Note: the PDK is modified. The flow below ran on ASAP7 with modified .lib files, in which the cells' delays, pin capacitances and power were randomly rescaled. The results are therefore not those of the original ASAP7. The other PDK files (.lef, .gds, wire RC) are unchanged.

`src/rtl/xbar_pkg.sv`:
```
// Shared crossbar definitions: requester FSM states, beat layout and the
// destination decode used by both the requesters and the output-port mux.
package xbar_pkg;

    localparam int unsigned XBAR_MAX_DEST        = 32;
    localparam int unsigned XBAR_MAX_DEST_W      = $clog2(XBAR_MAX_DEST);
    localparam int unsigned XBAR_BEAT_DATA_WIDTH = 32;

    typedef enum logic [1:0] {
        IDLE = 2'd0,
        REQ  = 2'd1,
        XFER = 2'd2,
        GAP  = 2'd3
    } req_state_e;

    typedef struct packed {
        logic [XBAR_BEAT_DATA_WIDTH-1:0] data;
        logic                            last;
    } beat_t;

    // Destinations past the last port fold onto the last port.
    function automatic int unsigned dest_clamp(input int unsigned dest,
                                               input int unsigned num_dest);
        return (dest >= num_dest) ? num_dest - 1 : dest;
    endfunction

    function automatic logic [XBAR_MAX_DEST-1:0] dest_to_onehot(input int unsigned dest,
                                                               input int unsigned num_dest);
        logic [XBAR_MAX_DEST-1:0]   oh;
        logic [XBAR_MAX_DEST_W-1:0] idx;
        oh      = '0;
        idx     = XBAR_MAX_DEST_W'(dest_clamp(dest, num_dest));
        oh[idx] = 1'b1;
        return oh;
    endfunction

endpackage

```
`src/rtl/stream_skid_buf.sv`:
```
// Input beat buffer for the stream requester.
// STREAM_REQ_GEN_SKID_EN defined : two-entry skid FIFO, one beat per cycle.
// STREAM_REQ_GEN_SKID_EN undefined: single holding register, fill and drain
//                                   never overlap (one beat per two cycles).
module stream_skid_buf #(
    parameter int unsigned WIDTH = 8
) (
    input  logic             clk_i,
    input  logic             rst_i,
    input  logic [WIDTH-1:0] in_data_i,
    input  logic             in_valid_i,
    output logic             in_ready_o,
    output logic [WIDTH-1:0] out_data_o,
    output logic             out_valid_o,
    input  logic             out_ready_i
);

    logic push;
    logic pop;

    assign push = in_valid_i & in_ready_o;
    assign pop  = out_valid_o & out_ready_i;

`ifdef STREAM_REQ_GEN_SKID_EN
    logic [WIDTH-1:0] mem_q [2];
    logic             wr_ptr_q, wr_ptr_d;
    logic             rd_ptr_q, rd_ptr_d;
    logic [1:0]       count_q, count_d;

    assign in_ready_o  = (count_q != 2'd2);
    assign out_valid_o = (count_q != 2'd0);
    assign out_data_o  = mem_q[rd_ptr_q];

    // Pointer and occupancy update; push and pop may coincide.
    always_comb begin
        wr_ptr_d = push ? ~wr_ptr_q : wr_ptr_q;
        rd_ptr_d = pop ? ~rd_ptr_q : rd_ptr_q;
        count_d  = count_q + 2'(push) - 2'(pop);
    end

    // Storage and pointer registers.
    always_ff @(posedge clk_i or posedge rst_i) begin
        if (rst_i) begin
            for (int i = 0; i < 2; i++) mem_q[i] <= '0;
            wr_ptr_q <= 1'b0;
            rd_ptr_q <= 1'b0;
            count_q  <= 2'd0;
        end else begin
            if (push) mem_q[wr_ptr_q] <= in_data_i;
            wr_ptr_q <= wr_ptr_d;
            rd_ptr_q <= rd_ptr_d;
            count_q  <= count_d;
        end
    end
`else
    logic [WIDTH-1:0] data_q, data_d;
    logic             full_q, full_d;

    assign in_ready_o  = ~full_q;
    assign out_valid_o = full_q;
    assign out_data_o  = data_q;

    // Push only happens when empty, so push and pop are mutually exclusive.
    always_comb begin
        data_d = push ? in_data_i : data_q;
        full_d = full_q;
        if (push)     full_d = 1'b1;
        else if (pop) full_d = 1'b0;
    end

    // Holding register.
    always_ff @(posedge clk_i or posedge rst_i) begin
        if (rst_i) begin
            data_q <= '0;
            full_q <= 1'b0;
        end else begin
            data_q <= data_d;
            full_q <= full_d;
        end
    end
`endif

endmodule

```
`src/rtl/stream_req_gen.sv`:
```
// Per-input-port requester: buffers a packet stream, requests the output
// port named by each packet's first beat and forwards beats under grant.
// Buffer variant is selected by STREAM_REQ_GEN_SKID_EN (see stream_skid_buf).
//
//   state | meaning
//   IDLE  | no request; waiting for a first-of-packet beat
//   REQ   | request raised, no beat of this packet moved yet
//   XFER  | packet in progress, request held until the last beat
//   GAP   | one dead cycle so the arbiters re-evaluate
module stream_req_gen
    import xbar_pkg::*;
#(
    parameter int unsigned DATA_WIDTH = 32,
    parameter int unsigned NUM_DEST   = 4,
    parameter int unsigned DEST_WIDTH = $clog2(NUM_DEST)
) (
    input  logic                  clk_i,
    input  logic                  rst_i,
    input  logic [DATA_WIDTH-1:0] s_data_i,
    input  logic [DEST_WIDTH-1:0] s_dest_i,
    input  logic                  s_last_i,
    input  logic                  s_valid_i,
    output logic                  s_ready_o,
    output logic [NUM_DEST-1:0]   request_o,
    input  logic [NUM_DEST-1:0]   grant_i,
    output logic [DATA_WIDTH-1:0] m_data_o,
    output logic                  m_last_o,
    output logic                  m_valid_o,
    input  logic                  m_ready_i
);

    localparam int unsigned BUF_WIDTH = DEST_WIDTH + 1 + DATA_WIDTH;

    req_state_e               state_q, state_d;
    logic [DEST_WIDTH-1:0]    dest_q, dest_d;
    logic                     first_q, first_d;

    logic                     buf_ready;
    logic                     push;
    logic                     pop;
    logic                     head_valid;
    logic                     head_ready;
    logic [BUF_WIDTH-1:0]     in_word;
    logic [BUF_WIDTH-1:0]     head_word;
    logic [DEST_WIDTH-1:0]    dest_in;
    logic [DEST_WIDTH-1:0]    head_dest;
    logic                     head_last;
    logic [DATA_WIDTH-1:0]    head_data;
    logic                     active;
    logic                     granted;
    logic                     start_valid;
    logic [DEST_WIDTH-1:0]    start_dest;
    logic [XBAR_MAX_DEST-1:0] onehot_full;
    logic                     unused_onehot;

    // Each buffered beat carries its packet's destination; only first beats
    // contribute one, later beats carry zero and are never decoded.
    assign dest_in = first_q ? s_dest_i : '0;
    assign in_word = {dest_in, s_last_i, s_data_i};

    // Ready is forced low while reset is held so nothing is taken mid-reset.
    assign s_ready_o = buf_ready & ~rst_i;
    assign push      = s_valid_i & s_ready_o;

    stream_skid_buf #(
        .WIDTH (BUF_WIDTH)
    ) u_buf (
        .clk_i       (clk_i),
        .rst_i       (rst_i),
        .in_data_i   (in_word),
        .in_valid_i  (s_valid_i),
        .in_ready_o  (buf_ready),
        .out_data_o  (head_word),
        .out_valid_o (head_valid),
        .out_ready_i (head_ready)
    );

    assign {head_dest, head_last, head_data} = head_word;

    assign active     = (state_q == REQ) || (state_q == XFER);
    assign granted    = grant_i[dest_q];
    assign m_valid_o  = head_valid & granted & active;
    assign head_ready = m_ready_i & granted & active;
    assign pop        = m_valid_o & m_ready_i;
    assign m_data_o   = head_data;
    assign m_last_o   = head_last;

    // Request depends only on state and dest_q, keeping grant_i out of the path.
    assign onehot_full   = dest_to_onehot(32'(dest_q), NUM_DEST);
    assign unused_onehot = ^onehot_full;
    assign request_o     = active ? onehot_full[NUM_DEST-1:0] : '0;

    // Outside a packet the buffer head (or the beat arriving into an empty
    // buffer) is always a first beat, so its destination starts the next packet.
    assign start_valid = head_valid | (push & first_q);
    assign start_dest  = head_valid ? head_dest : s_dest_i;

    // Next-state logic.
    always_comb begin
        state_d = state_q;
        dest_d  = dest_q;
        first_d = push ? s_last_i : first_q;
        case (state_q)
            IDLE, GAP: begin
                state_d = IDLE;
                if (start_valid) begin
                    state_d = REQ;
                    dest_d  = DEST_WIDTH'(dest_clamp(32'(start_dest), NUM_DEST));
                end
            end
            REQ, XFER: begin
                if (pop && head_last) state_d = GAP;
                else if (granted)     state_d = XFER;
            end
            default: state_d = IDLE;
        endcase
    end

    // State registers.
    always_ff @(posedge clk_i or posedge rst_i) begin
        if (rst_i) begin
            state_q <= IDLE;
            dest_q  <= '0;
            first_q <= 1'b1;
        end else begin
            state_q <= state_d;
            dest_q  <= dest_d;
            first_q <= first_d;
        end
    end

endmodule

```
`config.mk`:
```
export PLATFORM = asap7
export DESIGN_NAME = stream_req_gen
export DESIGN_NICKNAME = d
export VERILOG_FILES = /design/src/rtl/xbar_pkg.sv /design/src/rtl/stream_skid_buf.sv /design/src/rtl/stream_req_gen.sv
export SDC_FILE = /design/constraint.sdc
export NUM_CORES = 1
export LEC_CHECK = 0
export ABC_AREA = 1
export BUFFER_PORTS_ARGS = -buffer_cell BUFx2_ASAP7_75t_R
export CAP_MARGIN = 20
export CORE_MARGIN = 3
export CORE_UTILIZATION = 55
export CORNER = TC
export CTS_BUF_LIST = BUFx16f_ASAP7_75t_R
export CTS_CLUSTER_DIAMETER = 15
export DETAILED_ROUTE_END_ITERATION = 10
export HOLD_SLACK_MARGIN = 10.0
export PLACE_DENSITY_LB_ADDON = 0.2
export SYNTH_ARGS = -nofsm -noshare
export SYNTH_HDL_FRONTEND = slang
export SYNTH_SLANG_ARGS = --single-unit
export TC_NLDM_LIB_FILES = /design/modified/asap7sc7p5t_AO_RVT_TT_nldm_211120.lib /design/modified/asap7sc7p5t_INVBUF_RVT_TT_nldm_220122.lib /design/modified/asap7sc7p5t_OA_RVT_TT_nldm_211120.lib /design/modified/asap7sc7p5t_SIMPLE_RVT_TT_nldm_211120.lib /design/modified/asap7sc7p5t_SEQ_RVT_TT_nldm_220123.lib
```
`constraint.sdc`:
```
# times in ps, capacitances in fF
create_clock -name clk_i -period 340 [get_ports clk_i]
set_input_delay 102 -clock clk_i [delete_from_list [all_inputs] [get_ports clk_i]]
set_output_delay 102 -clock clk_i [all_outputs]
set_load 1 [all_outputs]
```
`asap7_excerpts/config.mk`:
```
# From asap7/config.mk (excerpt)
# A value set with ?= is a default, which the design's own settings replace.
export DONT_USE_CELLS          = *x1p*_ASAP7* *xp*_ASAP7*
export DONT_USE_CELLS          += SDF* ICG*
export IO_PLACER_H             ?= M4
export IO_PLACER_V             ?= M5
export PLACE_DENSITY ?= 0.60
export MIN_ROUTING_LAYER       ?= M2
export MIN_CLK_ROUTING_LAYER   ?= M4
export MAX_ROUTING_LAYER       ?= M7
```
`asap7_excerpts/tech.lef`:
```
# From asap7/lef/asap7_tech_1x_201209.lef (excerpt)
LAYER M1
  TYPE ROUTING ;
  DIRECTION VERTICAL ;
  PITCH 0.036 ;
  WIDTH 0.018 ;
END M1
LAYER M2
  TYPE ROUTING ;
  DIRECTION HORIZONTAL ;
  WIDTH 0.018 ;
  PITCH 0.045 0.036 ;
END M2
LAYER M3
  TYPE ROUTING ;
  DIRECTION VERTICAL ;
  PITCH 0.036 ;
  WIDTH 0.018 ;
END M3
LAYER M4
  TYPE ROUTING ;
  DIRECTION HORIZONTAL ;
  PITCH 0.048 ;
  WIDTH 0.024 ;
END M4
LAYER M5
  TYPE ROUTING ;
  DIRECTION VERTICAL ;
  PITCH 0.048 ;
  WIDTH 0.024 ;
END M5
LAYER M6
  TYPE ROUTING ;
  DIRECTION HORIZONTAL ;
  PITCH 0.064 ;
  WIDTH 0.032 ;
END M6
LAYER M7
  TYPE ROUTING ;
  DIRECTION VERTICAL ;
  PITCH 0.064 ;
  WIDTH 0.032 ;
  TYPE ROUTING ;
  DIRECTION VERTICAL ;
END M7
# From asap7/lef/asap7sc7p5t_28_R_1x_220121a.lef (excerpt)
SITE asap7sc7p5t
  CLASS CORE ;
  SIZE 0.054 BY 0.270 ;
END asap7sc7p5t
```
`asap7_excerpts/setRC.tcl`:
```
# From asap7/setRC.tcl (excerpt)
# Resistance in kohm and capacitance in fF, per um of wire. Final timing uses extracted values instead.
set_layer_rc -layer M2 -resistance 4.62311E-02 -capacitance 1.84542E-01
set_layer_rc -layer M3 -resistance 3.63251E-02 -capacitance 1.53955E-01
set_layer_rc -layer M4 -resistance 2.03083E-02 -capacitance 1.89434E-01
set_layer_rc -layer M5 -resistance 1.93005E-02 -capacitance 1.71593E-01
set_layer_rc -layer M6 -resistance 1.18619E-02 -capacitance 1.76146E-01
set_layer_rc -layer M7 -resistance 1.25311E-02 -capacitance 1.47030E-01
set_wire_rc -signal -resistance 3.23151E-02 -capacitance 1.73323E-01
set_wire_rc -clock -resistance 5.13971E-02 -capacitance 1.44549E-01
```
`asap7_excerpts/modified/cells.lib`:
```
/* modified .lib: these are not the original PDK's values */
/* An excerpt, not the whole library; the values are the modified ones that the flow read. Cells:
   for some kinds of gate, the type with the most instances after synthesis (run 1). Some cells of
   the worst setup path after layout (run 1) are included. Some of that path's arcs have their delay
   table, with only the index points near the path's slews and loads. Of an arc's conditions, only
   those that set its delay on the path are kept. The other tables are samples, cut to their first
   index points. Units and nominal conditions, the same in each file, are given once. Everything
   else is left out. */
/* /design/modified/asap7sc7p5t_AO_RVT_TT_nldm_211120.lib (modified) */
library (asap7sc7p5t_AO_RVT_TT_nldm_211120) {
  delay_model : table_lookup;
  capacitive_load_unit (1,ff);
  leakage_power_unit : "1pW";
  time_unit : "1ps";
  voltage_unit : "1V";
  input_threshold_pct_fall : 50;
  input_threshold_pct_rise : 50;
  nom_voltage : 0.7;
  output_threshold_pct_fall : 50;
  output_threshold_pct_rise : 50;
  slew_lower_threshold_pct_fall : 10;
  slew_lower_threshold_pct_rise : 10;
  slew_upper_threshold_pct_fall : 90;
  slew_upper_threshold_pct_rise : 90;
  lu_table_template (delay_template_7x7_x1) {
    variable_1 : input_net_transition;
    variable_2 : total_output_net_capacitance;
  }
  power_lut_template (power_template_7x7_x1) {
    variable_1 : input_transition_time;
    variable_2 : total_output_net_capacitance;
  }
  cell (AO21x1_ASAP7_75t_R) {
    area : 0.08748;
    leakage_power () {
      value : 132.253;
    }
    pin (Y) {
      direction : output;
      function : "(A1 * A2) + (B)";
      internal_power () {
        related_pin : "B";
        when : "(!A1 * !A2)";
        rise_power (power_template_7x7_x1) {
          index_1 ("5, 10, 20");
          index_2 ("0.72, 1.44, 2.88");
          values ( \
            "0.189005, 0.196586, 0.202792", \
            "0.181225, 0.188378, 0.194813", \
            "0.173603, 0.179632, 0.187752" \
          );
        }
      }
    }
    pin (A1) {
      direction : input;
      capacitance : 0.556025;
    }
    pin (A2) {
      direction : input;
      capacitance : 0.57002;
    }
    pin (B) {
      direction : input;
      capacitance : 0.570737;
    }
  }
  cell (AOI21x1_ASAP7_75t_R) {
    area : 0.11664;
    pin (Y) {
      direction : output;
      function : "(!A1 * !B) + (!A2 * !B)";
      timing () {
        related_pin : "A2";
        timing_sense : negative_unate;
        timing_type : combinational;
        cell_fall (delay_template_7x7_x1) {
          index_1 ("10, 20, 40");
          index_2 ("1.44, 2.88, 5.76");
          values ( \
            "6.34934, 8.71348, 13.3956", \
            "7.616, 10.0895, 14.786", \
            "9.56426, 12.4446, 17.5192" \
          );
        }
      }
    }
    pin (A1) {
      direction : input;
      capacitance : 1.11252;
    }
    pin (A2) {
      direction : input;
      capacitance : 0.963289;
    }
    pin (B) {
      direction : input;
      capacitance : 1.13437;
    }
  }
}
/* /design/modified/asap7sc7p5t_INVBUF_RVT_TT_nldm_220122.lib (modified) */
library (asap7sc7p5t_INVBUF_RVT_TT_nldm_211120) {
  lu_table_template (delay_template_7x7_x1) {
    variable_1 : input_net_transition;
    variable_2 : total_output_net_capacitance;
  }
  cell (BUFx2_ASAP7_75t_R) {
    area : 0.0729;
    leakage_power () {
      value : 189.632;
    }
    pin (Y) {
      direction : output;
      function : "A";
      timing () {
        related_pin : "A";
        timing_sense : positive_unate;
        timing_type : combinational;
        cell_fall (delay_template_7x7_x1) {
          index_1 ("5, 10, 20");
          index_2 ("1.44, 2.88");
          values ( \
            "13.113, 15.2776", \
            "14.3096, 16.4895", \
            "16.9224, 19.0416" \
          );
        }
      }
    }
    pin (A) {
      direction : input;
      capacitance : 0.400709;
    }
  }
  cell (INVx1_ASAP7_75t_R) {
    area : 0.04374;
    leakage_power () {
      value : 56.2747;
    }
    pin (Y) {
      direction : output;
      function : "!A";
      timing () {
        related_pin : "A";
        timing_sense : negative_unate;
        timing_type : combinational;
        cell_rise (delay_template_7x7_x1) {
          index_1 ("5, 10");
          index_2 ("0.72, 1.44");
          values ( \
            "5.24943, 7.47935", \
            "6.61151, 8.82808" \
          );
        }
      }
    }
    pin (A) {
      direction : input;
      capacitance : 0.681921;
    }
  }
}
/* /design/modified/asap7sc7p5t_OA_RVT_TT_nldm_211120.lib (modified) */
library (asap7sc7p5t_OA_RVT_TT_nldm_211120) {
  lu_table_template (delay_template_7x7_x1) {
    variable_1 : input_net_transition;
    variable_2 : total_output_net_capacitance;
  }
  cell (OAI21x1_ASAP7_75t_R) {
    area : 0.11664;
    leakage_power () {
      value : 190.516;
    }
    pin (Y) {
      direction : output;
      function : "(!A1 * !A2) + (!B)";
      timing () {
        related_pin : "B";
        timing_sense : negative_unate;
        timing_type : combinational;
        when : "(!A1 * A2)";
        cell_fall (delay_template_7x7_x1) {
          index_1 ("10, 20");
          index_2 ("0.72, 1.44");
          values ( \
            "5.59478, 6.77302", \
            "7.07826, 8.55359" \
          );
        }
      }
    }
    pin (A1) {
      direction : input;
      capacitance : 1.07903;
    }
    pin (A2) {
      direction : input;
      capacitance : 0.923922;
    }
    pin (B) {
      direction : input;
      capacitance : 1.21317;
    }
  }
}
/* /design/modified/asap7sc7p5t_SIMPLE_RVT_TT_nldm_211120.lib (modified) */
library (asap7sc7p5t_SIMPLE_RVT_TT_nldm_211120) {
  lu_table_template (delay_template_7x7_x1) {
    variable_1 : input_net_transition;
    variable_2 : total_output_net_capacitance;
  }
  power_lut_template (power_template_7x7_x1) {
    variable_1 : input_transition_time;
    variable_2 : total_output_net_capacitance;
  }
  cell (AND3x1_ASAP7_75t_R) {
    area : 0.08748;
    leakage_power () {
      value : 86.6536;
    }
    pin (Y) {
      direction : output;
      function : "(A * B * C)";
      timing () {
        related_pin : "A";
        timing_sense : positive_unate;
        timing_type : combinational;
        cell_rise (delay_template_7x7_x1) {
          index_1 ("5, 10, 20");
          index_2 ("0.72, 1.44, 2.88");
          values ( \
            "10.7326, 12.5859, 15.7556", \
            "11.3675, 13.2441, 16.3773", \
            "12.7719, 14.5945, 17.7586" \
          );
        }
      }
      internal_power () {
        related_pin : "C";
        rise_power (power_template_7x7_x1) {
          index_1 ("5, 10, 20");
          index_2 ("0.72, 1.44");
          values ( \
            "0.112495, 0.117402", \
            "0.108796, 0.113478", \
            "0.103342, 0.107591" \
          );
        }
      }
    }
    pin (A) {
      direction : input;
      capacitance : 0.595653;
    }
    pin (B) {
      direction : input;
      capacitance : 0.558545;
    }
    pin (C) {
      direction : input;
      capacitance : 0.557813;
    }
  }
  cell (NAND2x1_ASAP7_75t_R) {
    area : 0.08748;
    leakage_power () {
      value : 93.0602;
    }
    pin (Y) {
      direction : output;
      function : "(!A) + (!B)";
      timing () {
        related_pin : "B";
        timing_sense : negative_unate;
        timing_type : combinational;
        cell_rise (delay_template_7x7_x1) {
          index_1 ("5, 10, 20");
          index_2 ("0.72, 1.44, 2.88, 5.76");
          values ( \
            "4.29369, 5.85613, 8.84549, 14.7007", \
            "5.18262, 6.71599, 9.71157, 15.602", \
            "6.78728, 8.55775, 11.5523, 17.4167" \
          );
        }
      }
    }
    pin (A) {
      direction : input;
      capacitance : 1.00999;
    }
    pin (B) {
      direction : input;
      capacitance : 1.01014;
    }
  }
  cell (NOR2x1_ASAP7_75t_R) {
    area : 0.08748;
    leakage_power () {
      value : 109.964;
    }
    pin (Y) {
      direction : output;
      function : "(!A * !B)";
      timing () {
        related_pin : "A";
        timing_sense : negative_unate;
        timing_type : combinational;
        cell_rise (delay_template_7x7_x1) {
          index_1 ("5, 10");
          index_2 ("0.72, 1.44");
          values ( \
            "7.69181, 10.017", \
            "8.93795, 11.2815" \
          );
        }
      }
    }
    pin (A) {
      direction : input;
      capacitance : 0.720979;
    }
    pin (B) {
      direction : input;
      capacitance : 0.73237;
    }
  }
  cell (TIEHIx1_ASAP7_75t_R) {
    area : 0.04374;
    leakage_power () {
      value : 0.824223;
    }
    pin (H) {
      direction : output;
      function : "1";
    }
  }
}
/* /design/modified/asap7sc7p5t_SEQ_RVT_TT_nldm_220123.lib (modified) */
library (asap7sc7p5t_SEQ_RVT_TT_nldm_220123) {
  lu_table_template (delay_template_7x7) {
    variable_1 : input_net_transition;
    variable_2 : total_output_net_capacitance;
  }
  power_lut_template (passive_power_template_7x1) {
    variable_1 : input_transition_time;
  }
  cell (DFFASRHQNx1_ASAP7_75t_R) {
    area : 0.37908;
    leakage_power () {
      value : 481.887;
    }
    pin (QN) {
      direction : output;
      function : "IQN";
      timing () {
        related_pin : "CLK";
        timing_sense : non_unate;
        timing_type : rising_edge;
        cell_rise (delay_template_7x7) {
          index_1 ("5, 10");
          index_2 ("0.72, 1.44");
          values ( \
            "44.106, 48.5664", \
            "45.5892, 50.0482" \
          );
        }
      }
    }
    pin (CLK) {
      direction : input;
      capacitance : 0.509189;
      internal_power () {
        when : "(!D * !RESETN * !SETN * !QN)";
        rise_power (passive_power_template_7x1) {
          index_1 ("5, 10");
          values ( \
            "0.515337, 0.509728" \
          );
        }
      }
    }
    pin (D) {
      direction : input;
      capacitance : 0.617847;
    }
    pin (RESETN) {
      direction : input;
      capacitance : 0.813769;
    }
    pin (SETN) {
      direction : input;
      capacitance : 1.1874;
    }
    ff (IQN,IQNN) {
      clear : "!SETN";
      clocked_on : "CLK";
      next_state : "!D";
      preset : "!RESETN";
    }
  }
}
```
(results with the modified .lib)
# The excerpt's cells in the synthesized netlist (run 1)
[synth_cells_by_type] cell_type="INVx1" count=42 area_um2=1.837
[synth_cells_by_type] cell_type="DFFASRHQNx1" count=41 area_um2=15.542
[synth_cells_by_type] cell_type="AND3x1" count=38 area_um2=3.324
[synth_cells_by_type] cell_type="AO21x1" count=37 area_um2=3.237
[synth_cells_by_type] cell_type="BUFx2" count=35 area_um2=2.552
[synth_cells_by_type] cell_type="NAND2x1" count=10 area_um2=0.875
[synth_cells_by_type] cell_type="AOI21x1" count=3 area_um2=0.350
[synth_cells_by_type] cell_type="OAI21x1" count=3 area_um2=0.350
[synth_cells_by_type] cell_type="NOR2x1" count=2 area_um2=0.175
[synth_cells_by_type] cell_type="TIEHIx1" count=1 area_um2=0.044
[synth_cells_by_type] cell_type="types not in the excerpt (11)" count=26 area_um2=2.814
[synth_cells_by_type] cell_type="all cells" count=238 area_um2=31.099

# Cell delays on the worst setup path of the routed design (run 1)
# With extracted wires. A load is pins plus wire; the timer also models wire resistance, so a delay can differ from the table's value at that load.
[layout_path_start] path_type="input-to-output" input_arrival_ps=102.0
[layout_path_arcs] cell_type="BUFx2" arc="A -> Y" edge_in_out="fall -> fall" wire_delay_in_ps=0.1 in_slew_ps=0.3 fanout=1 output_load_fF=1.10 arc_delay_ps=11.4
[layout_path_arcs] cell_type="NAND2x1" arc="B -> Y" edge_in_out="fall -> rise" wire_delay_in_ps=0.1 in_slew_ps=6.0 fanout=1 output_load_fF=1.28 arc_delay_ps=5.6
[layout_path_arcs] cell_type="OAI21x1" arc="B -> Y" edge_in_out="rise -> fall" wire_delay_in_ps=0.1 in_slew_ps=15.2 fanout=1 output_load_fF=1.07 arc_delay_ps=7.0
[layout_path_arcs] cell_type="NAND2x1" arc="B -> Y" edge_in_out="fall -> rise" wire_delay_in_ps=0.1 in_slew_ps=11.2 fanout=3 output_load_fF=2.79 arc_delay_ps=9.6
[layout_path_arcs] cell_type="AOI21x1" arc="A2 -> Y" edge_in_out="rise -> fall" wire_delay_in_ps=0.3 in_slew_ps=18.6 fanout=2 output_load_fF=1.93 arc_delay_ps=8.2
[layout_path_arcs] cell_type="BUFx2" arc="A -> Y" edge_in_out="fall -> fall" wire_delay_in_ps=0.1 in_slew_ps=11.0 fanout=1 output_load_fF=1.25 arc_delay_ps=14.2
[layout_path_end] t_arrival_ps=159.1 required_ps=238.0 path_slack_ps=78.9

(results with the modified .lib)
==> results of run 1 <==
==> cell usage after synthesis (all sizes together) <==
cell type	instances	share of area (%)
AO22	1	0.42
AND2	6	1.9
OAI21	3	1.1
AND3	38	11
TIEHI	1	0.14
BUF	44	11
OA21	1	0.33
AOI21	3	1.1
NAND3	1	0.52
AO21	37	10
AO32	2	0.75
INV	45	6.6
NAND2	13	4.2
DFFASRHQN	41	50
NOR2	2	0.56
==> layout by cell type, fill, tap and decap left out, types with 3 or more instances in the layout <==
cell type and n:
OAI21x1 3, TIEHIx1 41, INVx2 3, NAND2x1 10, AND2x2 5, NAND2x2 3, AND3x1 38, AO21x1 37
DFFASRHQNx1 41, BUFx2 81, INVx1 43, AOI21x1 3, BUFx16f 5
==> kinds of logic after synthesis <==
kind of cell           after synthesis  share of synthesized area, %
other                                1                         0.141
AND/OR/NAND/NOR                     60                          17.9
flip-flops                          41                          50.0
AO/OA/AOI/OAI                       47                          14.2
buffers and inverters               89                          17.9
==> power breakdown <==
| group | leakage [nW] | internal, mW | switching (mW) |
|---|---|---|---|
| Clock | 3.72 | 0.113 | 0.0548 |
| Sequential | 11.5 | 0.448 | 0.0269 |
| Combinational | 18.7 | 0.211 | 0.166 |
==> routing by layer <==
layer	share of wire, %	vias to the layer above	wire length [um]	track usage (%)
M6	0	0	0	0
M5	11	0	77	3.15
M4	20	43	143	4.81
M2	29	1110	206	7.80
M1	-	845	-	-
M7	0	-	0	0
M3	40	145	286	8.17
==> how the worst min path moves through the flow <==
| stage | end | depth (start not counted) | from |
|---|---|---|---|
| after CTS | u_buf.out_data_o[33] | 2 | u_buf.out_data_o[33] |
| after floorplan | u_buf.out_data_o[33] | 2 | u_buf.out_data_o[33] |
| after detailed placement | u_buf.out_data_o[33] | 2 | u_buf.out_data_o[33] |
| after global placement | u_buf.out_data_o[33] | 2 | u_buf.out_data_o[33] |
| after global routing | u_buf.out_data_o[7] | 2 | u_buf.out_data_o[7] |
| final | u_buf.out_data_o[33] | 2 | u_buf.out_data_o[33] |
==> tightest hold or removal path, stage by stage (launching register included) <==
cell and delay (ps):
DFFASRHQNx1 44, INVx1 7, AO32x1 11
==> state kept, by name, indices dropped and copies added (netlist names) <==
register,flops
first_q,1
u_buf.out_valid_o,1
u_buf.out_data_o,35
dest_q,2
state_q,2
==> area by class of cell <==
cell class / count / area share, %
tap: 52 / 3.92
inverter: 45 / 5.27
clock inverter: 3 / 0.452
tie: 41 / 4.63
sequential: 41 / 40.2
timing repair buffer: 83 / 15.7
multi-input combinational: 107 / 25.7
clock buffer: 5 / 4.14
==> stage by stage <==
step / setup WS, ps / utilization (%)
2_1_floorplan: 60.4 / -
3_3_place_gp: 78.7 / 70.6
3_5_place_dp: 78.5 / 70.6
4_1_cts: 78.4 / 74.0
5_1_grt: 75.3 / 74.0
6_report: 78.9 / 74.0
==> results.toml, run 1 <==
[drt]
ant_nets = 0
wire_per_inst_um = 1.89
wirelength_um = 713
drt_first_pass_iters = 4
drt_iter0_drc = 60
viasPerCell = 5.68
drc = 0
num_vias = 2143

[synth]
netlist_area_um2 = 31.1
synth_warnings = 1
synth_cells = 238
postSynthAreaPerCell_um2 = 0.131
ys_seq_area_share_pct = 50.0
ys_ff_latch = 41
ys_types = 21

[critical_path]
crit-reg2reg-launch = "u_buf.out_valid_o"
critical_path.startpoint = "grant_i[0]"
reg2regPathDepth = 3
crit_buf_inv = 2
criticalPathCategory = "in -> out"
startpoint_type = "input pin"
crit_slowest_cell = "BUFx2"
r2r_end = "u_buf.out_data_o[1]"
cp_slowest_stage_delay_ps = 14
crit_required_ps = 238
path_cells = "BUFx2 > NAND2x1 > OAI21x1 > NAND2x1 > AOI21x1 > BUFx2"
setup.worst_path.end = "m_valid_o"
path_depth = 6
crit_family = "buffers and inverters"
ff2ff_setup_slack_ps = 176
arrival_ps = 159
crit_fanout = 3
end_kind = "primary output"

[floorplan]
die_height_um = 13.5
core-area_um2 = 52.3
die-area_um2 = 183
die_w_um = 13.5
io_pins = 82
rows = 26
initial_core_util_pct = 59.4

[power_and_ir_drop]
total_power_mw = 1.02
p_leak_nw = 33.9
pwr_density_cell_nw_per_um2 = 26300
peakVddDrop_mv = 6.22

[sta]
fmax_mhz = 3830
rsz0062_at_grt = "no"
max-slew-margin-rel_pct = 69.0
layout_min_cycle_time_ps = 261
tightest_slew_ps = 99.2
timing.final.crit_share_pct = 76.8
hold_ws_ps = 51.3
slew_violations = 0
fin_skew_ps = 1.32
setup_viol = 0
hold_viol = 0
fin_setup_tns_ps = 0

[job]
maxCapViolations = 0

[clocking]
cts_tree = "done"
cts.sinks = 41
path_clk_slew_ps = 7
cts_max_level = 2
clk_latency_ps = 26
numCtsBuffers = 5
postCtsSetupRepairBufs = 0
postCtsHoldBufs = 0
root_buffer = "BUFx16f"
cts_resized = 0
clock_path_buffers = 2

[placement]
dp_cells = 369
port_buffers = 81
place_area_um2 = 36.9
dp_hpwl_um = 577
globalplace.congestion = 0.549

[final_layout]
stdcell_count = 377
fin_area_um2 = 38.7
area_growth_pct = 24.5
multi_input_area_um2 = 9.96
fillers = 321
nets = 367
final_layout_size_suffix_gt1_share_pct = 31.7
register_area_um2 = 15.5
insertedDiodeCount = 0

[global_routing]
grt_usage_pct = 4.77
first_global_vias = 2062
grt_max_degree = 44
grt_first_pass_wirelength_mm = 1.08
grt.overflow.total = 0

[status]
outcome = "finished clean"

[min_path]
hold_path.class = "reg -> reg"
Note: power is estimated with default switching activity, not from simulation.
==> inputs of run 2 (changes only) <==
- CORE_UTILIZATION: 55 -> 46
- clock period: 340 -> 216 ps (I/O delays scaled with it)
(results with the modified .lib)
==> run 2 against run 1 <==
Register-to-register slack worse by 120 ps. First-iteration DRC count down 47%. Sequential cell count stayed put. Final cell count increased by 2.4%. Sequential power up 56%. Highest routed layer unchanged. Utilization down 13 points.
==> results.toml, run 2 (synthesized netlist as in run 1, its figures left out) <==
[sta]
timing.final.crit_share_pct = 96.8
fmax_mhz = 4780
fin_skew_ps = 1.12
max-slew-margin-rel_pct = 70.6
fin_setup_tns_ps = 0
rsz0062_at_grt = "no"
layout_min_cycle_time_ps = 209
slew_violations = 0
tightest_slew_ps = 94.2
setup_viol = 0
hold_viol = 0

[drt]
wire_per_inst_um = 1.88
drt_first_pass_iters = 4
drc = 0
num_vias = 2091
ant_nets = 0
wirelength_um = 726
viasPerCell = 5.42
drt_iter0_drc = 32

[power_and_ir_drop]
peakVddDrop_mv = 8.43
pwr_density_cell_nw_per_um2 = 40900
p_leak_nw = 34.7

[final_layout]
final_util_pct = 61.4
nets = 370
stdcell_count = 386
fillers = 365
register_area_um2 = 15.5
multi_input_area_um2 = 9.96
final_layout_size_suffix_gt1_share_pct = 31.7
largest_reg_flops = 35
area_growth_pct = 26.1
insertedDiodeCount = 0
mostFrequentLayoutCells = "81 x BUFx2, 45 x INVx1, 41 x DFFASRHQNx1, 41 x TIEHIx1, 38 x AND3x1"
final_common_cell = "BUFx2"

[floorplan]
rows = 29
io_pins = 82
core-area_um2 = 63.8
initial_core_util_pct = 48.7
die-area_um2 = 202
die_w_um = 14.2
die_height_um = 14.2

[placement]
globalplace.congestion = 0.521
dp_cells = 378
dp_hpwl_um = 593
port_buffers = 81

[clocking]
root_buffer = "BUFx16f"
cts_resized = 0
cts_max_level = 2
numCtsBuffers = 5
postCtsSetupRepairBufs = 0
cts.sinks = 41
clk_latency_ps = 26
cts_tree = "done"
path_clk_slew_ps = 8
postCtsHoldBufs = 0
clock_path_buffers = 2

[global_routing]
grtUsagem3_pct = 7.69
grt_usage_pct = 4.42
grt_max_degree = 43
grt_first_pass_wirelength_mm = 1.11
first_global_vias = 2092
grt_use_m4_pct = 3.91
grtUsagem2_pct = 7.78
grt_busiest_layer = "M2"
grt.overflow.total = 0

[min_path]
hold_path.class = "reg -> reg"

[job]
maxCapViolations = 0

[critical_path]
end_kind = "primary output"
arrival_ps = 144
criticalPathCategory = "reg -> out"
crit_fanout = 8
startpoint_type = "flop"
crit_required_ps = 151

[status]
outcome = "finished clean"
run 2: layer usage:
metal,routed length (um),vias up
M2,231,1070
M7,0,-
M3,296,122
M5,77,0
M6,0,0
M1,-,851
M4,120,48
run 2: cell type report:
type                            count  share of cell area, %
Timing Repair Buffer               86                   16.5
Clock inverter                      3                  0.335
Inverter                           45                   5.20
Tie cell                           41                   4.57
Tap cell                           58                   4.31
Multi-Input combinational cell    107                   25.4
Sequential cell                    41                   39.6
Clock buffer                        5                   4.09
run 2: final timing paths:
| kind | to | cells past startpoint | slack [ps] | startpoint |
|---|---|---|---|---|
| min in group asynchronous | u_buf.out_data_o[15] | 3 | 71 | rst_i |
| worst min-delay path | u_buf.out_data_o[33] | 2 | 51 | u_buf.out_data_o[33] |
| worst max register to register | u_buf.out_data_o[3] | 3 | 59 | u_buf.out_valid_o |
| worst max-delay path | m_valid_o | 6 | 7 | state_q[1] |
| max in group asynchronous | first_q | 3 | 98 | rst_i |
| worst min register to register | u_buf.out_data_o[33] | 2 | 51 | u_buf.out_data_o[33] |
run 2: worst max-delay path: stages, from the launching register on:
cell and delay (ps):
DFFASRHQNx1 53, INVx1 14, NAND2x1 7, NAND2x2 11
NAND2x1 7, AOI21x1 9, BUFx2 14
run 2: per-stage QoR:
stage	hold slack [ps]	setup WS, ps	power, mW	instance area, um^2
3_3_place_gp	50.5	30.4	1.36	37.5
5_1_grt	51.2	1.09	1.66	39.2
3_5_place_dp	50.7	30.5	1.37	37.5
4_1_cts	50.7	5.64	1.62	39.2
2_1_floorplan	49.5	10.8	1.29	32.8
6_report	50.7	6.82	1.60	39.2
run 2: power by group:
group / switching (mW) / leakage, nW / internal [mW]
Sequential: 0.0345 / 11.5 / 0.705
Combinational: 0.268 / 19.5 / 0.340
Clock: 0.0817 / 3.64 / 0.175
Total: 0.384 / 34.7 / 1.22
==> inputs of run 3 (changes only) <==
--- a/constraint.sdc
+++ b/constraint.sdc
@@ -4,2 +4,2 @@
 set_output_delay 64.8 -clock clk_i [all_outputs]
-set_load 1 [all_outputs]
+set_load 5 [all_outputs]
(results with the modified .lib)
==> run 3 against run 2 <==
Hold slack worse by 0.14 ps. Global-route usage hardly changed. Clock skew is 0.89 ps higher. Via count is 2.3% higher. Worst setup slack worse by 1.3 ps. Critical endpoint unchanged.
==> results.toml, run 3 (synthesized netlist as in run 1, its figures left out) <==
[status]
outcome = "finished clean"

[final_layout]
insertedDiodeCount = 0
fin_area_um2 = 39.5
final_util_pct = 61.9
stdcell_count = 389
area_growth_pct = 27.0
mostFrequentLayoutCells = "80 x BUFx2, 45 x INVx1, 41 x DFFASRHQNx1, 41 x TIEHIx1, 38 x AND3x1"
largest_reg_flops = 35
nets = 373
final_common_cell = "BUFx2"
fillers = 401
final_layout_size_suffix_gt1_share_pct = 32.3

[clocking]
cts.sinks = 41
cts_tree = "done"
clk_latency_ps = 27
clock_path_buffers = 2
path_clk_slew_ps = 7
root_buffer = "BUFx16f"
cts_max_level = 2
numCtsBuffers = 5

[power_and_ir_drop]
peakVddDrop_mv = 9.31
pwr_density_cell_nw_per_um2 = 45000
total_power_mw = 1.78
p_leak_nw = 35.3

[floorplan]
die-area_um2 = 202
core-area_um2 = 63.8
rows = 29
initial_core_util_pct = 48.7
die_height_um = 14.2
die_w_um = 14.2
io_pins = 82

[min_path]
hold_path.class = "reg -> reg"
min_to = "u_buf.out_data_o[33]"
whs_path_depth = 2
worstHoldStart = "u_buf.out_data_o[33]"

[placement]
globalplace.congestion = 0.516
dp_cells = 378
dp_hpwl_um = 588
port_buffers = 81
place_area_um2 = 37.4

[sta]
max-slew-margin-rel_pct = 70.0
fin_skew_ps = 2.01
layout_min_cycle_time_ps = 210
slew_violations = 0
tightest_slew_ps = 95.9
setup_viol = 0
fin_setup_tns_ps = 0
rsz0062_at_grt = "no"
timing.final.crit_share_pct = 97.4
hold_viol = 0
fmax_mhz = 4750

[drt]
ant_nets = 0
drc = 0
num_vias = 2139
wirelength_um = 732
drt_iter0_drc = 45
drt_first_pass_iters = 4
viasPerCell = 5.50
wire_per_inst_um = 1.88

[critical_path]
end_kind = "primary output"
cp_slowest_stage_delay_ps = 54
startpoint_type = "flop"
arrival_ps = 146
path_cells = "BUFx3 > NAND2x1 > NAND2x2 > NAND2x1 > AOI21x1 > BUFx6f"
reg2regPathDepth = 3
ff2ff_setup_slack_ps = 43
crit_slowest_cell = "DFFASRHQNx1"
cp_common_cell = "NAND2x1"
crit_required_ps = 151
criticalPathCategory = "reg -> out"
crit-reg2reg-launch = "u_buf.out_valid_o"
crit_fanout = 8
r2r_end = "u_buf.out_data_o[29]"

[job]
maxCapViolations = 0

[global_routing]
grt_usage_pct = 4.38
grt_max_degree = 43
first_global_vias = 2054
grt.overflow.total = 0
grt_first_pass_wirelength_mm = 1.10
-- run 3: changes by cell type in the layout (fill, tap and decap cells not counted) --
cell / delta
BUFx2: -1
BUFx3: +4
-- run 3: layout make-up --
class | instances | area, um^2 | share of cell area (%)
tap | 58 | 1.69 | 4.28
clock inverter | 3 | 0.131 | 0.332
sequential | 41 | 15.5 | 39.4
inverter | 45 | 2.04 | 5.17
timing repair buffer | 89 | 6.74 | 17.1
tie | 41 | 1.79 | 4.54
multi-input combinational | 107 | 9.96 | 25.2
clock buffer | 5 | 1.60 | 4.06
-- run 3: routing by layer --
metal	up-vias	global-route usage, %	routed length, um	part of all wire [%]
M1	857	-	-	-
M2	1109	7.58	234	32
M3	121	7.39	292	40
M4	52	3.97	120	16
M5	0	3.03	85	12
M6	0	0	0	0
M7	-	0	0	0
-- run 3: what timing repair did --
item,in CTS,in global routing
pin swaps,0,1
hold buffers,0,0
setup buffers,0,3
gates resized for setup,1,2
setup endpoints to repair,1,1
-- run 3: how the worst max path moves through the flow --
| stage | from | slack (ps) | end |
|---|---|---|---|
| 2_1_floorplan | rst_i | 6 | s_ready_o |
| 3_3_place_gp | grant_i[0] | 25 | m_valid_o |
| 3_5_place_dp | grant_i[0] | 25 | m_valid_o |
| 4_1_cts | state_q[0] | 2 | m_valid_o |
| 5_1_grt | state_q[0] | 0.5 | m_valid_o |
| 6_report | state_q[0] | 6 | m_valid_o |
-- run 3: through the flow --
step / setup WS [ps] / hold WS [ps]
after detailed placement: 24.8 / 50.6
after global routing: 0.548 / 52.1
after global placement: 24.8 / 50.5
final: 5.57 / 50.5
after floorplan: 6.28 / 49.5
after CTS: 2.47 / 50.5
-- run 3: power breakdown --
| part | total [mW] | internal (mW) | switching [mW] |
|---|---|---|---|
| combinational | 0.782 | 0.357 | 0.425 |
| sequential | 0.739 | 0.705 | 0.0339 |
| clock | 0.258 | 0.175 | 0.0833 |
-- run 3: worst max-delay path, delay by kind of cell (launching register included) --
kind	cells	cell delay, ps
flops	1	54
buf+inv	2	31
simple gates	3	24
compound gates	1	8
